<file path="src/rtl/move_commit.sv">
// move_commit: validates a packed move word, probes the target board cell
// and commits the tile code to board memory, reporting status and count.
module move_commit #(
    parameter int MAX_ROW   = 20,
    parameter int MAX_COL   = 20,
    parameter int MAX_TILES = 400
) (
    input  logic        clk,
    input  logic        rst,
    input  logic [21:0] move_in,
    input  logic        move_valid,
    output logic        move_ready,
    input  logic [9:0]  m,
    input  logic [9:0]  n,
    output logic        rd_en,
    output logic [9:0]  rd_row,
    output logic [9:0]  rd_col,
    input  logic [2:0]  rd_data,
    output logic        wr_en,
    output logic [9:0]  wr_row,
    output logic [9:0]  wr_col,
    output logic [2:0]  wr_data,
    output logic        done,
    output logic [1:0]  status,
    output logic [8:0]  tile_count
);

    typedef enum logic [2:0] {
        S_IDLE,
        S_CHECK,
        S_READ,
        S_WRITE,
        S_DONE
    } state_e;

    localparam logic [9:0] ROW_CAP  = 10'(MAX_ROW);
    localparam logic [9:0] COL_CAP  = 10'(MAX_COL);
    localparam logic [8:0] TILE_CAP = 9'(MAX_TILES);

    localparam logic [1:0] ST_OK    = 2'b00;
    localparam logic [1:0] ST_TYPE  = 2'b01;
    localparam logic [1:0] ST_BOUND = 2'b10;
    localparam logic [1:0] ST_OCC   = 2'b11;

    state_e      state_q, state_d;
    logic [1:0]  type_q, type_d;
    logic [9:0]  row_q, row_d;
    logic [9:0]  col_q, col_d;
    logic [9:0]  m_q, m_d;
    logic [9:0]  n_q, n_d;
    logic [1:0]  status_q, status_d;
    logic [8:0]  count_q, count_d;

    logic [9:0]  row_lim;
    logic [9:0]  col_lim;
    logic        out_of_bounds;
    logic        cell_busy;

    // Effective board extent: the live size clamped to the RAM geometry.
    always_comb begin
        row_lim       = (m_q < ROW_CAP) ? m_q : ROW_CAP;
        col_lim       = (n_q < COL_CAP) ? n_q : COL_CAP;
        out_of_bounds = (row_q >= row_lim) || (col_q >= col_lim);
        cell_busy     = (rd_data != 3'b000);
    end

    // State and latched-move registers; reset drops any move in flight.
    always_ff @(posedge clk) begin
        if (rst) begin
            state_q  <= S_IDLE;
            type_q   <= 2'b00;
            row_q    <= '0;
            col_q    <= '0;
            m_q      <= '0;
            n_q      <= '0;
            status_q <= ST_OK;
            count_q  <= '0;
        end else begin
            state_q  <= state_d;
            type_q   <= type_d;
            row_q    <= row_d;
            col_q    <= col_d;
            m_q      <= m_d;
            n_q      <= n_d;
            status_q <= status_d;
            count_q  <= count_d;
        end
    end

    // Next-state, strobes and status/count updates per state.
    always_comb begin
        state_d    = state_q;
        type_d     = type_q;
        row_d      = row_q;
        col_d      = col_q;
        m_d        = m_q;
        n_d        = n_q;
        status_d   = status_q;
        count_d    = count_q;
        move_ready = 1'b0;
        rd_en      = 1'b0;
        wr_en      = 1'b0;
        done       = 1'b0;
        unique case (state_q)
            S_IDLE: begin
                move_ready = 1'b1;
                if (move_valid) begin
                    type_d  = move_in[21:20];
                    col_d   = move_in[19:10];
                    row_d   = move_in[9:0];
                    m_d     = m;
                    n_d     = n;
                    state_d = S_CHECK;
                end
            end
            S_CHECK: begin
                if (type_q == 2'b00) begin
                    status_d = ST_TYPE;
                    state_d  = S_DONE;
                end else if (out_of_bounds) begin
                    status_d = ST_BOUND;
                    state_d  = S_DONE;
                end else begin
                    rd_en   = 1'b1;
                    state_d = S_READ;
                end
            end
            S_READ: begin
                if (cell_busy) begin
                    status_d = ST_OCC;
                    state_d  = S_DONE;
                end else begin
                    state_d = S_WRITE;
                end
            end
            S_WRITE: begin
                wr_en    = 1'b1;
                status_d = ST_OK;
                if (count_q != TILE_CAP) begin
                    count_d = count_q + 9'd1;
                end
                state_d  = S_DONE;
            end
            S_DONE: begin
                done    = 1'b1;
                state_d = S_IDLE;
            end
            default: begin
                state_d = S_IDLE;
            end
        endcase
    end

    // Addresses and data follow the latched move; only meaningful with strobes.
    always_comb begin
        rd_row     = row_q;
        rd_col     = col_q;
        wr_row     = row_q;
        wr_col     = col_q;
        wr_data    = {1'b0, type_q};
        status     = status_q;
        tile_count = count_q;
    end

endmodule

</file>
<file path="config.mk">
export PLATFORM = ihp-sg13g2
export DESIGN_NAME = move_commit
export DESIGN_NICKNAME = d
export VERILOG_FILES = /design/src/rtl/move_commit.sv
export SDC_FILE = /design/constraint.sdc
export NUM_CORES = 1
export LEC_CHECK = 0
export ABC_AREA = 0
export BUFFER_PORTS_ARGS = -buffer_cell sg13g2_buf_2
export CAP_MARGIN = 5
export CORE_MARGIN = 18
export CORE_UTILIZATION = 30
export DETAILED_ROUTE_END_ITERATION = 12
export PLACE_DENSITY = 0.6
export SYNTH_ARGS = -nofsm -noshare
export SYNTH_HDL_FRONTEND = slang
export SYNTH_SLANG_ARGS = --single-unit
</file>
<file path="constraint.sdc">
create_clock -name clk -period 1.9 [get_ports clk]
set_clock_uncertainty 0.2 [all_clocks]
set_input_delay 0.38 -clock clk [delete_from_list [all_inputs] [get_ports clk]]
set_output_delay 0.38 -clock clk [all_outputs]
set_load 0.03 [all_outputs]
</file>
<file path="ihp-sg13g2_excerpts/config.mk">
# Some lines of ihp-sg13g2/config.mk
# The design's config.mk overrides what is set with ?=.
export DONT_USE_CELLS += \
sg13g2_lgcp_1 \
sg13g2_sighold \
sg13g2_slgcp_1 \
sg13g2_dfrbp_2
export IO_PLACER_V ?= Metal2
export IO_PLACER_H ?= Metal3
export CORE_MARGIN ?= 17.5
export PLACE_DENSITY ?= 0.65
export MIN_ROUTING_LAYER    ?= Metal2
export MAX_ROUTING_LAYER    ?= Metal5
</file>
<file path="ihp-sg13g2_excerpts/tech.lef">
# Some lines of ihp-sg13g2/lef/sg13g2_tech.lef
LAYER Metal1
  TYPE ROUTING ;
  DIRECTION HORIZONTAL ;
  PITCH 0.42 ;
  WIDTH 0.16 ;
END Metal1
LAYER Metal2
  TYPE ROUTING ;
  DIRECTION VERTICAL ;
  PITCH 0.48 ;
  WIDTH 0.20 ;
END Metal2
LAYER Metal3
  TYPE ROUTING ;
  DIRECTION HORIZONTAL ;
  PITCH 0.42 ;
  WIDTH 0.20 ;
END Metal3
LAYER Metal4
  TYPE ROUTING ;
  DIRECTION VERTICAL ;
  PITCH 0.48 ;
  WIDTH 0.20 ;
END Metal4
LAYER Metal5
  TYPE ROUTING ;
  DIRECTION HORIZONTAL ;
  PITCH 0.42 ;
  WIDTH 0.20 ;
END Metal5
# Some lines of ihp-sg13g2/lef/sg13g2_stdcell.lef
SITE CoreSite
  CLASS CORE ;
  SIZE 0.48 BY 3.78 ;
END CoreSite
</file>
<file path="ihp-sg13g2_excerpts/setRC.tcl">
# Some lines of ihp-sg13g2/setRC.tcl
# kohm/um and pF/um, for estimates until the routed wires are extracted.
set_layer_rc -layer Metal2 -resistance 2.53519E-03 -capacitance 1.69121E-04
set_layer_rc -layer Metal3 -resistance 1.54329E-03 -capacitance 1.82832E-04
set_layer_rc -layer Metal4 -resistance 6.31424E-04 -capacitance 1.66454E-04
set_layer_rc -layer Metal5 -resistance 6.84051E-04 -capacitance 8.57431E-05
set_wire_rc -signal -resistance 2.07259E-03 -capacitance 1.73072E-04
set_wire_rc -clock -resistance 2.48603E-03 -capacitance 1.44812E-04
</file>
<file path="ihp-sg13g2_excerpts/cells.lib">
/* Parts of the Liberty data used for synthesis and timing (excerpt, values as in the source). It
   holds, for a selection of cell families, the type with the most instances after synthesis (run
   1). Some cells of the worst setup path after synthesis (run 1) are included. Some of that path's
   arcs have their delay table, with only the index points near the path's slews and loads.
   Everything else is left out. */
/* ihp-sg13g2/lib/sg13g2_stdcell_typ_1p20V_25C.lib */
library (sg13g2_stdcell_typ_1p20V_25C) {
  delay_model : table_lookup;
  capacitive_load_unit (1,pf);
  leakage_power_unit : "1pW";
  time_unit : "1ns";
  voltage_unit : "1V";
  nom_temperature : 25;
  nom_voltage : 1.2;
  operating_conditions (sg13g2_stdcell_typ_1p20V_25C) {
    process : 1;
    temperature : 25;
    voltage : 1.2;
  }
  lu_table_template (TIMING_DELAY_7x7ds1) {
    variable_1 : input_net_transition;
    variable_2 : total_output_net_capacitance;
  }
  cell (sg13g2_a21oi_1) {
    area : 9.072;
    cell_leakage_power : 114.477;
    pin (Y) {
      direction : "output";
      function : "!((A1*A2)+B1)";
    }
    pin (A1) {
      direction : "input";
      capacitance : 0.00301392;
      rise_capacitance : 0.00298592;
      fall_capacitance : 0.00304192;
    }
    pin (A2) {
      direction : "input";
      capacitance : 0.00304949;
      rise_capacitance : 0.00309582;
      fall_capacitance : 0.00300316;
    }
    pin (B1) {
      direction : "input";
      capacitance : 0.00287829;
      rise_capacitance : 0.0029488;
      fall_capacitance : 0.00280779;
    }
  }
  cell (sg13g2_dfrbpq_1) {
    area : 48.9888;
    cell_leakage_power : 510.516;
    pin (Q) {
      direction : "output";
      function : "IQ";
      timing () {
        related_pin : "CLK";
        timing_sense : non_unate;
        timing_type : rising_edge;
        cell_fall (TIMING_DELAY_7x7ds1) {
          index_1 ("0.0186, 0.0966, 0.174");
          index_2 ("0.039, 0.0648");
          values ( \
            "0.243731, 0.300859", \
            "0.281603, 0.338701", \
            "0.306819, 0.363899" \
          );
        }
      }
    }
    pin (CLK) {
      direction : "input";
      capacitance : 0.00276968;
      rise_capacitance : 0.00296935;
      fall_capacitance : 0.00253673;
    }
    pin (D) {
      direction : "input";
      capacitance : 0.00141962;
      rise_capacitance : 0.00140953;
      fall_capacitance : 0.00142972;
    }
    pin (RESET_B) {
      direction : "input";
      capacitance : 0.00508666;
      rise_capacitance : 0.00509659;
      fall_capacitance : 0.00507838;
    }
    ff (IQ,IQN) {
      clear : "RESET_B'";
      clocked_on : "CLK";
      next_state : "D";
    }
  }
  cell (sg13g2_inv_1) {
    area : 5.4432;
    pin (Y) {
      direction : "output";
      function : "!(A)";
      timing () {
        related_pin : "A";
        timing_sense : negative_unate;
        timing_type : combinational;
        cell_rise (TIMING_DELAY_7x7ds1) {
          index_1 ("0.0186, 0.0966");
          index_2 ("0.0234, 0.039, 0.0648");
          values ( \
            "0.0848969, 0.128137, 0.199515", \
            "0.127379, 0.172342, 0.243951" \
          );
        }
      }
    }
    pin (A) {
      direction : "input";
      capacitance : 0.00286745;
      rise_capacitance : 0.0029192;
      fall_capacitance : 0.00281571;
    }
  }
  cell (sg13g2_nand2_1) {
    area : 7.2576;
    cell_leakage_power : 81.2456;
    pin (Y) {
      direction : "output";
      function : "!(A*B)";
      timing () {
        related_pin : "B";
        timing_sense : negative_unate;
        timing_type : combinational;
        cell_fall (TIMING_DELAY_7x7ds1) {
          index_1 ("0.0966, 0.174, 0.3294");
          index_2 ("0.001, 0.0234");
          values ( \
            "0.0596944, 0.16506", \
            "0.0739712, 0.196359", \
            "0.0923331, 0.247586" \
          );
        }
      }
    }
    pin (A) {
      direction : "input";
      capacitance : 0.00288593;
      rise_capacitance : 0.00292764;
      fall_capacitance : 0.00284422;
    }
    pin (B) {
      direction : "input";
      capacitance : 0.00297812;
      rise_capacitance : 0.00309603;
      fall_capacitance : 0.0028602;
    }
  }
  cell (sg13g2_nand4_1) {
    area : 10.8864;
    pin (Y) {
      direction : "output";
      function : "!(A*B*C*D)";
      timing () {
        related_pin : "C";
        timing_sense : negative_unate;
        timing_type : combinational;
        cell_fall (TIMING_DELAY_7x7ds1) {
          index_1 ("0.0186, 0.0966");
          index_2 ("0.001, 0.0234");
          values ( \
            "0.0791897, 0.257114", \
            "0.10484, 0.287102" \
          );
        }
      }
    }
    pin (A) {
      direction : "input";
      capacitance : 0.00287103;
      rise_capacitance : 0.00290247;
      fall_capacitance : 0.00283958;
    }
    pin (B) {
      direction : "input";
      capacitance : 0.00301034;
      rise_capacitance : 0.00310698;
      fall_capacitance : 0.00291369;
    }
    pin (C) {
      direction : "input";
      capacitance : 0.00302907;
      rise_capacitance : 0.00313842;
      fall_capacitance : 0.00291972;
    }
    pin (D) {
      direction : "input";
      capacitance : 0.00299934;
      rise_capacitance : 0.00312127;
      fall_capacitance : 0.00287742;
    }
  }
  cell (sg13g2_nor4_2) {
    area : 21.7728;
    pin (Y) {
      direction : "output";
      function : "!(A+B+C+D)";
      timing () {
        related_pin : "C";
        timing_sense : negative_unate;
        timing_type : combinational;
        cell_rise (TIMING_DELAY_7x7ds1) {
          index_1 ("0.0966, 0.174, 0.3294");
          index_2 ("0.001, 0.0468, 0.078");
          values ( \
            "0.115165, 0.392629, 0.577629", \
            "0.13108, 0.416917, 0.602156", \
            "0.153907, 0.466131, 0.653109" \
          );
        }
      }
    }
    pin (A) {
      direction : "input";
      capacitance : 0.00575888;
      rise_capacitance : 0.00569235;
      fall_capacitance : 0.0058254;
    }
    pin (B) {
      direction : "input";
      capacitance : 0.00571716;
      rise_capacitance : 0.00569981;
      fall_capacitance : 0.0057345;
    }
    pin (C) {
      direction : "input";
      capacitance : 0.00567206;
      rise_capacitance : 0.00570015;
      fall_capacitance : 0.00564397;
    }
    pin (D) {
      direction : "input";
      capacitance : 0.00553397;
      rise_capacitance : 0.00571868;
      fall_capacitance : 0.00534926;
    }
  }
  cell (sg13g2_o21ai_1) {
    area : 9.072;
    pin (Y) {
      direction : "output";
      function : "!((A1+A2)*B1)";
      timing () {
        related_pin : "A1";
        timing_sense : negative_unate;
        timing_type : combinational;
        cell_rise (TIMING_DELAY_7x7ds1) {
          index_1 ("0.0186, 0.0966");
          index_2 ("0.001, 0.0234");
          values ( \
            "0.0668415, 0.223627", \
            "0.0953483, 0.256032" \
          );
        }
      }
    }
    pin (A1) {
      direction : "input";
      capacitance : 0.00337155;
      rise_capacitance : 0.00346418;
      fall_capacitance : 0.00327892;
    }
    pin (A2) {
      direction : "input";
      capacitance : 0.0033406;
      rise_capacitance : 0.00352754;
      fall_capacitance : 0.00315366;
    }
    pin (B1) {
      direction : "input";
      capacitance : 0.00320963;
      rise_capacitance : 0.00329962;
      fall_capacitance : 0.00311964;
    }
  }
  cell (sg13g2_or4_1) {
    area : 14.5152;
    pin (X) {
      direction : "output";
      function : "(A+B+C+D)";
      timing () {
        related_pin : "B";
        timing_sense : positive_unate;
        timing_type : combinational;
        cell_rise (TIMING_DELAY_7x7ds1) {
          index_1 ("0.0966, 0.174");
          index_2 ("0.001, 0.0234, 0.039");
          values ( \
            "0.108124, 0.176745, 0.220636", \
            "0.13646, 0.206272, 0.250108" \
          );
        }
      }
    }
    pin (A) {
      direction : "input";
      capacitance : 0.00258785;
      rise_capacitance : 0.00260102;
      fall_capacitance : 0.00257468;
    }
    pin (B) {
      direction : "input";
      capacitance : 0.00249715;
      rise_capacitance : 0.00253225;
      fall_capacitance : 0.00246206;
    }
    pin (C) {
      direction : "input";
      capacitance : 0.00246439;
      rise_capacitance : 0.00251537;
      fall_capacitance : 0.00241342;
    }
    pin (D) {
      direction : "input";
      capacitance : 0.00238229;
      rise_capacitance : 0.00248657;
      fall_capacitance : 0.00227801;
    }
  }
}
</file>
; The excerpt's cells in the synthesized netlist (run 1)
[synth_cells_by_type]
columns = cell, n, area_um2
row1 = nand2_1, 94, 682.2
row2 = dfrbpq_1, 56, 2743.4
row3 = a21oi_1, 46, 417.3
row4 = inv_1, 8, 43.5
row5 = o21ai_1, 6, 54.4
row6 = or4_1, 4, 58.1
row7 = nor4_2, 2, 43.5
row8 = nand4_1, 2, 21.8
row9 = other types (20), 115, 1083.2
row10 = total, 333, 5147.5

; Slew, load and delay along the worst setup path after synthesis (run 1)
; Ideal clock, no wire load.
[synth_launch]
path_type = reg-to-output
launch_clock_arrival_ns = 0.0000
[synth_arcs]
columns = cell, arc, edge_in_out, in_slew_ns, load_cap_pF, arc_delay_ns
row1 = dfrbpq_1, CLK to Q, rise to fall, 0.0000, 0.0395, 0.2359
row2 = nor2b_1, B_N to Y, fall to fall, 0.1266, 0.0033, 0.1060
row3 = o21ai_1, A1 to Y, fall to rise, 0.0276, 0.0118, 0.1459
row4 = or4_1, B to X, rise to rise, 0.1521, 0.0031, 0.1351
row5 = nand4_1, C to Y, rise to fall, 0.0298, 0.0056, 0.1199
row6 = nor4_2, C to Y, fall to rise, 0.1125, 0.0093, 0.1688
row7 = nand2_1, B to Y, rise to fall, 0.1459, 0.0058, 0.0935
row8 = inv_1, A to Y, fall to rise, 0.0592, 0.0300, 0.1257
[synth_capture]
arrival_ns = 1.1308
required_ns = 1.3200
path_slack_ns = 0.1892

==> results of run 1 <==
per-layer routing:
| metal | share of wire | vias to the layer above | wire [um] |
|---|---|---|---|
| Metal4 | 0.0098 | 0 | 118 |
| Metal3 | 0.44 | 31 | 5340 |
| Metal1 | - | 1427 | - |
| Metal2 | 0.55 | 1083 | 6630 |
| Metal5 | 0 | - | 0 |
how the worst min path moves through the flow:
| stage | startpoint | end | cells past startpoint |
|---|---|---|---|
| 3_3_place_gp | n_q[6] | n_q[6] | 2 |
| 6_report | n_q[6] | n_q[6] | 2 |
| 3_5_place_dp | m_q[9] | m_q[9] | 2 |
| 4_1_cts | n[9] | n_q[9] | 3 |
| 2_1_floorplan | m_q[7] | m_q[7] | 2 |
| 5_1_grt | move_in[16] | rd_col[6] | 3 |
worst max-delay path, cell delays in order, from the launching register on:
cell and delay (ps):
dfrbpq_1 210, or4_1 230, nor4_2 150, nand4_1 170, nor4_2 190, nand2_2 90
buf_2 90, inv_2 30, buf_8 80
where the power goes:
part	switching, mW	internal, mW
registers	0.0330	1.66
logic	0.197	0.131
clock network	0.250	0.175
total	0.480	1.97
flip-flops by register name, summed over array words and instances, names as in the netlist:
register / flops
m_q: 10
n_q: 10
rd_col: 10
rd_row: 10
tile_count: 9
state_q: 3
status: 2
type_q: 2
metrics by stage:
stage | instance area (sq um) | worst slack, ps | utilization | power [mW] | hold slack (ps)
finish | 6750 | -167 | 0.402 | 2.45 | 100
global route | 6750 | -281 | 0.402 | 2.55 | 72.4
CTS | 6770 | -79.9 | 0.404 | 2.46 | 89.1
detailed placement | 6440 | 42.9 | 0.384 | 2.03 | 89.2
global placement | 6440 | 122 | 0.384 | 2.03 | 85.0
floorplan | 5550 | 189 | - | 1.91 | 75.5
kinds of logic (layout without fill, tap and decap cells):
family / Yosys count / in the layout / share of synthesized area
xor gates and xnor gates: 8 / 8 / 0.0226
AOI/OAI and AO/OA: 61 / 61 / 0.116
buffers and inverters: 44 / 165 / 0.0592
DFF: 56 / 56 / 0.533
and+or+nand+nor: 160 / 160 / 0.260
muxes: 2 / 2 / 0.00705
other: 2 / 57 / 0.00282
timing repair:
| item | CTS | global route |
|---|---|---|
| setup buffers | 21 | 6 |
| pin swaps | 10 | 9 |
| endpoints found under the setup margin | 1 | 5 |
| resized for setup | 10 | 7 |
cells in the mapped netlist:
master	n
or2_1	4
xor2_1	4
nor2b_1	10
xnor2_1	4
nand2_1	94
nand3b_1	1
or4_1	4
and2_1	4
mux2_1	2
a21o_1	4
nand3_1	3
tielo	1
tiehi	1
nor4_2	2
and4_1	3
nor3_1	7
or2_2	3
inv_1	8
nor2_1	15
dfrbpq_1	56
nor4_1	4
nand2b_1	4
o21ai_1	6
a21oi_1	46
a21oi_2	1
a221oi_1	4
buf_1	36
nand4_1	2
area by class of cell:
type,instances,share of cell area
repair buffers,148,0.191
multi-input cells,231,0.313
flip-flops and latches,56,0.409
clock buffers,9,0.0194
inverters,8,0.00699
tie cells,57,0.0613
==> impl_metrics.tcl, run 1 <==
set metrics [dict create \
    reg2reg_from "state_q[2]" \
    routed_via_density 4.99 \
    crit_arrival_ps 1490 \
    worstPathRequired_ps 1320 \
    htree_levels 3 \
    cts_max_path_buffers 2 \
    wirelength_um 12100 \
    use_metal3 0.0961 \
    r2r_setup_slack_ps 160 \
    cts_hold_repair.buffers 0 \
    ant_nets 0 \
    p_per_area_nw_per_um2 363 \
    outcome "complete, but fails checks" \
    grt_busiest_layer "Metal2" \
    synthesis.area_sq_um 5150 \
    grt_overflow 0 \
    hold_viol_final 0 \
    worst_pin_slew_ps 211 \
    metal4_usage 0 \
    cp-startpoint "state_q[2]" \
    drc 0 \
    regArea_sq_um 2760 \
    fp.dieW_um 167 \
    most-common-layout-cells "buf_2 (109), nand2_1 (93), tiehi (56), dfrbpq_1 (49), a21oi_1 (46)" \
    coreArea_sq_um 16800 \
    die_y_um 167 \
    synth_top_area_frac 0.533 \
    ys_warn_count 1 \
    end_kind "output pin" \
    rsz0062_at_grt "yes" \
    crit_end "rd_en" \
    mostFrequentLayoutCell "buf_2" \
    dieArea_sq_um 27900 \
    n_antenna_cell 0 \
    avgRoutedWirePerCell_um 23.8 \
    start_util 0.307 \
    slew_headroom 0.916 \
    stdcell_count 509 \
    synth.area.top_cells "dfrbpq_1 (53%), nand2_1 (13%), a21oi_1 (8.1%)" \
    layout.nets 559 \
    period_share 1.09 \
    peakVddDrop_v 0.00662 \
    postSynthAreaPerCell_sq_um 15.5 \
    fmax_mhz 484 \
    rows 34 \
    synth-seq-cells 56 \
    drive_above_1_share 0.269 \
    grt_pass1_wl_um 18700 \
    antenna_found_initial 0 \
    setup_viol 1 \
    dp_cells 485 \
    ys_types 28 \
    reg2regPathDepth 9 \
    clk_latency_ps 240 \
    maxCapViolCount 0 \
    port_buffers 104 \
    ios 106 \
    dr.pass1.iters 4 \
    multi_input_area_sq_um 2110 \
    layout_min_cycle_time_ps 2070 \
    dr.first_iter.drc_count 75 \
    path_class "reg2out" \
    cts_tree "built" \
    grt_use_metal2 0.150 \
    fin_setup_tns_ps -167 \
    holdCritPathClass "reg2reg" \
    yosysSeqAreaShare 0.533 \
    finalWorstSetupSlack_ps -167 \
    grt_pass1_vias 2705 \
    synthToLayoutAreaGrowth_pct 31.1 \
    place_hpwl_um 10100 \
    clock-sinks 56 \
    place_congestion 0.535 \
    leakage_nw 650 \
    drv_fanout 0 \
    yosysTopAreaCell "dfrbpq_1" \
    grt_max_degree 9 \
    failed_checks "setup timing" \
    start_kind "flop" \
    fillerInstances 1096 \
    clock-root-buffer "buf_4" \
    r2r-end "state_q[1]" \
    numCtsBuffers 9 \
    crit_path_max_fanout 5 \
    track_usage 0.0599 \
    clkTransAtPathRegs_ps 50 \
    slew_violations 0 \
    syn_inst 333 \
    tapCellCount 0 \
    vias 2541 \
]
Note: power is estimated with default switching activity, not from simulation.
==> inputs of run 2 (changes only) <==
Settings changed: CAP_MARGIN 5 to 20, PLACE_DENSITY 0.6 to 0.58.
==> run 2 against run 1 <==
Net effect:
- the flow still finishes with violations (setup timing)
- via count grew 1.7%
- worst hold slack gained 2.3 ps
- non-clock buffer count grew 2
- critical path depth is the same
- wire length grew 1.6%
- final cell count grew 0.39%
- count of clock-buffer cells in the layout is the same
- worst setup slack gained 54 ps
- largest cell class unchanged
- highest routed layer unchanged
==> impl_metrics.tcl, run 2 (same netlist as run 1, synthesis figures left out) <==
set metrics [dict create \
    clkTransAtPathRegs_ps 50 \
    fmax_mhz 497 \
    hold_viol_final 0 \
    grt_max_degree 9 \
    ios 106 \
    whs_ps 103 \
    layout_min_cycle_time_ps 2010 \
    regArea_sq_um 2750 \
    fin_setup_tns_ps -205 \
    avgRoutedWirePerCell_um 24.0 \
    start_util 0.307 \
    p_int_mw 1.97 \
    grt_overflow 0 \
    worstPathRequired_ps 1320 \
    track_usage 0.0611 \
    dr.first_iter.drc_count 91 \
    start_kind "flop" \
    crit_path_max_fanout 4 \
    dieArea_sq_um 27900 \
    cts_hold_repair.buffers 0 \
    layout.nets 561 \
    slew_violations 0 \
    numCtsBuffers 9 \
    vias 2583 \
    reg2regPathDepth 13 \
    place_hpwl_um 9880 \
    mostFrequentLayoutCell "buf_2" \
    period_share 1.06 \
    maxCapViolCount 0 \
    finalWorstSetupSlack_ps -113 \
    routed_via_density 5.05 \
    outcome "complete, but fails checks" \
    clkPwrFrac 0.174 \
    die_y_um 167 \
    dp_cells 485 \
    r2r_setup_slack_ps -90 \
    switchingPower_mw 0.480 \
    stdcell_count 511 \
    fillerInstances 1100 \
    failed_checks "setup timing" \
    drv_fanout 0 \
    dr.pass1.iters 4 \
    synthToLayoutAreaGrowth_pct 31.5 \
    place_congestion 0.530 \
    rsz0062_at_grt "yes" \
    min_from "n_q[9]" \
    port_buffers 104 \
    drive_above_1_share 0.266 \
    slew_headroom 0.924 \
    holdPathEnd "n_q[9]" \
    peakVddDrop_v 0.00381 \
    finalPower_mw 2.45 \
    n_antenna_cell 0 \
    worst_pin_slew_ps 190 \
    p_comb_frac 0.135 \
    clk_latency_ps 240 \
    drc 0 \
    r2r-end "state_q[1]" \
    tapCellCount 0 \
    p_per_area_nw_per_um2 361 \
    final_core_util 0.404 \
    reg2reg_from "n_q[2]" \
    antenna_found_initial 0 \
    grt_pass1_wl_um 19100 \
    clock-root-buffer "buf_4" \
    cts_max_path_buffers 2 \
    path_class "reg2out" \
    cts_tree "built" \
    leakage_nw 648 \
    grt_pass1_vias 2782 \
    fp.dieW_um 167 \
    wirelength_um 12300 \
    end_kind "output pin" \
    crit_arrival_ps 1430 \
    holdCritPathClass "reg2reg" \
    ant_nets 0 \
    multi_input_area_sq_um 2130 \
    setup_viol 2 \
    coreArea_sq_um 16800 \
    switching_share 0.196 \
    clock-sinks 56 \
    most-common-layout-cells "buf_2 (110), nand2_1 (92), tiehi (56), dfrbpq_1 (53), a21oi_1 (46)" \
    hold_path_depth 2 \
    p_seq_frac 0.691 \
    rows 34 \
    htree_levels 3 \
]
run 2: cell types whose count changed in the layout (fill, tap and decap cells not counted):
cell      change
nand2_1       -1
dfrbpq_1      +4
inv_2         -1
dfrbpq_2      -4
nor2b_2       +1
nor4_1        -1
buf_2         +1
inv_1         +1
buf_1         +1
nand2_2       +1
nor2b_1       -1
nor4_2        +1
run 2: metrics by stage:
stage	setup slack [ps]	instance area [sq um]
2_1_floorplan	189	5550
3_3_place_gp	117	6440
3_5_place_dp	60.4	6440
4_1_cts	-53.4	6770
5_1_grt	-233	6770
6_report	-113	6770
run 2: worst max-delay path, stage by stage, from the launching register on:
cell and delay (ps):
dfrbpq_1 210, or2_1 130, a221oi_1 180, a221oi_1 120, a21o_1 140, nor4_2 180, nand2_2 120, inv_2 50
buf_8 80
run 2: worst max path at each step:
stage | start | endpoint | slack [ps] | cells after the start
after floorplan | rd_col[1] | rd_en | 190 | 7
after global placement | rd_col[1] | rd_en | 120 | 8
after detailed placement | rd_col[1] | rd_en | 60 | 8
after CTS | m_q[7] | rd_en | -50 | 9
after global routing | rd_col[1] | rd_en | -230 | 9
final | n_q[2] | rd_en | -110 | 8
run 2: cell type report:
type                    instances  area share
flip-flops and latches         56       0.406
clock buffers                   9      0.0193
multi-input cells             231       0.314
tie cells                      57      0.0611
repair buffers                150       0.193
inverters                       8     0.00670
run 2: timing repair:
| action | CTS | global route |
|---|---|---|
| resized for setup | 10 | 6 |
| pin swaps | 12 | 7 |
| setup buffers | 21 | 3 |
| setup endpoints to repair | 1 | 5 |
run 2: power by group through the flow:
stage          Combinational (mW)  Sequential (mW)  Clock (mW)
5_1_grt                     0.368             1.69       0.496
6_report                    0.331             1.69       0.425
3_3_place_gp                0.317             1.71           0
4_1_cts                     0.330             1.69       0.451
3_5_place_dp                0.319             1.71           0
2_1_floorplan               0.174             1.73           0
run 2: routing by layer:
| metal | global-route usage | wire length, um | part of all wire | vias to the layer above |
|---|---|---|---|---|
| Metal5 | 0 | 0 | 0 | - |
| Metal4 | 0.00114 | 196 | 0.016 | 0 |
| Metal3 | 0.0960 | 5350 | 0.44 | 34 |
| Metal2 | 0.154 | 6740 | 0.55 | 1118 |
| Metal1 | - | - | - | 1431 |
==> inputs of run 3 (changes only) <==
Settings changed: CORE_ASPECT_RATIO set to 1.4, PLACE_DENSITY 0.58 to unset.
==> run 3 against run 2 <==
Net effect:
- the flow now finishes without violations
- count of clock-buffer cells in the layout is the same
- critical path depth unchanged
- sequential power hardly changed
- cell area up 0.72%
- clock power increased by 47%
- die area grew 0.48%
- register-to-register slack improved by 190 ps
- largest power group unchanged
==> impl_metrics.tcl, run 3 (same netlist as run 1, synthesis figures left out) <==
set metrics [dict create \
    outcome "finished, final reports clean" \
    leakage_nw 643 \
    port_buffers 104 \
    fp.dieW_um 147 \
    grt_overflow 0 \
    fillerInstances 1071 \
    p_comb_frac 0.124 \
    p_seq_frac 0.641 \
    routed_via_density 4.97 \
    start_kind "flop" \
    cp_top_family "compound AO/OA/AOI/OAI gates" \
    period_share 0.988 \
    layout.nets 558 \
    clkPwrFrac 0.236 \
    cts_max_path_buffers 2 \
    wl_metal4_um 95 \
    synthToLayoutAreaGrowth_pct 32.5 \
    coreArea_sq_um 16700 \
    drive_above_1_share 0.264 \
    switchingPower_mw 0.506 \
    clock-sinks 56 \
    drv_fanout 0 \
    cp_common_cell "a221oi_1" \
    maxCapViolCount 0 \
    wirelength_um 12300 \
    peakVddDrop_v 0.00457 \
    worst_pin_slew_ps 230 \
    crit_arrival_ps 1300 \
    finalWorstSetupSlack_ps 22.8 \
    clock-root-buffer "buf_8" \
    final_core_util 0.409 \
    clk_latency_ps 180 \
    switching_share 0.190 \
    grt_max_degree 9 \
    cts_hold_repair.buffers 0 \
    hold_viol_final 0 \
    rsz0062_at_grt "yes" \
    metal3_length_um 5000 \
    n_antenna_cell 0 \
    drc 0 \
    place_ws_ps 99.8 \
    mostFrequentLayoutCell "buf_2" \
    avgRoutedWirePerCell_um 24.2 \
    grt_pass1_vias 2620 \
    start_util 0.308 \
    crit_path_max_fanout 8 \
    htree_levels 3 \
    setup_viol 0 \
    most-common-layout-cells "buf_2 (108), nand2_1 (93), tiehi (56), dfrbpq_1 (51), a21oi_1 (46)" \
    vias 2526 \
    stdcell_count 508 \
    holdCritPathClass "reg2reg" \
    antenna_found_initial 0 \
    cp.buffers_inverters 2 \
    fmax_mhz 533 \
    p_per_area_nw_per_um2 389 \
    dr.first_iter.drc_count 79 \
    slew_headroom 0.908 \
    ios 106 \
    rows 40 \
    clkTransAtPathRegs_ps 30 \
    dp_cells 485 \
    tapCellCount 0 \
    dieArea_sq_um 28000 \
    whs_ps 95.3 \
    track_usage 0.0600 \
    place_congestion 0.501 \
    cts_tree "built" \
    fin_setup_tns_ps 0 \
    slowest_stage "dfrbpq_1" \
    path_class "reg2out" \
    cpPeakStageDelay_ps 250 \
    p_int_mw 2.15 \
    end_kind "output pin" \
    layout_min_cycle_time_ps 1880 \
    wl_metal2_um 7180 \
    dr.pass1.iters 4 \
    worstPathRequired_ps 1320 \
    crit_chain "nor2b_1, a221oi_1, a221oi_1, a21o_1, nor4_2, nand2_2, inv_2, buf_8" \
    ant_nets 0 \
    numCtsBuffers 9 \
    grt_pass1_wl_um 18400 \
    slew_violations 0 \
    die_y_um 191 \
    place_hpwl_um 10000 \
]
## run 3: cell count changes in the layout (fill, tap and decap cells not counted), sizes merged
cell  change
buf       -3
## run 3: metal layers
| layer | vias up | track usage | share of wire |
|---|---|---|---|
| Metal1 | 1429 | - | - |
| Metal3 | 18 | 0.0886 | 0.41 |
| Metal2 | 1079 | 0.160 | 0.58 |
| Metal4 | 0 | 0 | 0.0077 |
| Metal5 | - | 0 | 0 |
## run 3: repair_timing
action	4_1_cts	5_1_grt
gates cloned	0	0
pin swaps	7	12
endpoints found under the setup margin	1	2
setup buffers	11	5
gates resized for setup	7	6
## run 3: worst paths after layout
path / end / slack (ps) / cells past startpoint / startpoint
setup / recovery: rd_en / 20 / 8 / rd_col[2]
hold / removal: m_q[0] / 100 / 2 / m_q[0]
setup reg to reg: state_q[1] / 100 / 12 / rd_col[2]
hold reg to reg: m_q[0] / 100 / 2 / m_q[0]
## run 3: worst reg2reg max path, stage by stage (launching register included)
cell      delay [ps]
dfrbpq_1         250
nor2b_1          110
a221oi_1         130
a221oi_1         110
a21o_1           140
nor4_2           170
nand2_2           90
buf_1             80
buf_1             60
buf_1             60
buf_1             60
buf_2             70
a221oi_1         130
## run 3: layout make-up
cell class	count	area, sq um	area share
clock buffer	9	212	0.0311
tie	57	414	0.0607
inverter	8	45.4	0.00665
multi-input combinational	231	2110	0.309
timing repair buffer	147	1290	0.189
sequential	56	2750	0.404
## run 3: power by group through the flow
stage / Sequential, mW / Combinational [mW] / Clock, mW
6_report: 1.70 / 0.328 / 0.626
5_1_grt: 1.71 / 0.361 / 0.692
4_1_cts: 1.70 / 0.325 / 0.650
3_5_place_dp: 1.72 / 0.319 / 0
3_3_place_gp: 1.71 / 0.314 / 0
2_1_floorplan: 1.73 / 0.174 / 0
## run 3: stage by stage
| step | total power, mW | cell area, sq um |
|---|---|---|
| after detailed placement | 2.03 | 6450 |
| after global routing | 2.76 | 6820 |
| after global placement | 2.03 | 6450 |
| after floorplan | 1.91 | 5550 |
| after CTS | 2.68 | 6770 |
| final | 2.66 | 6820 |
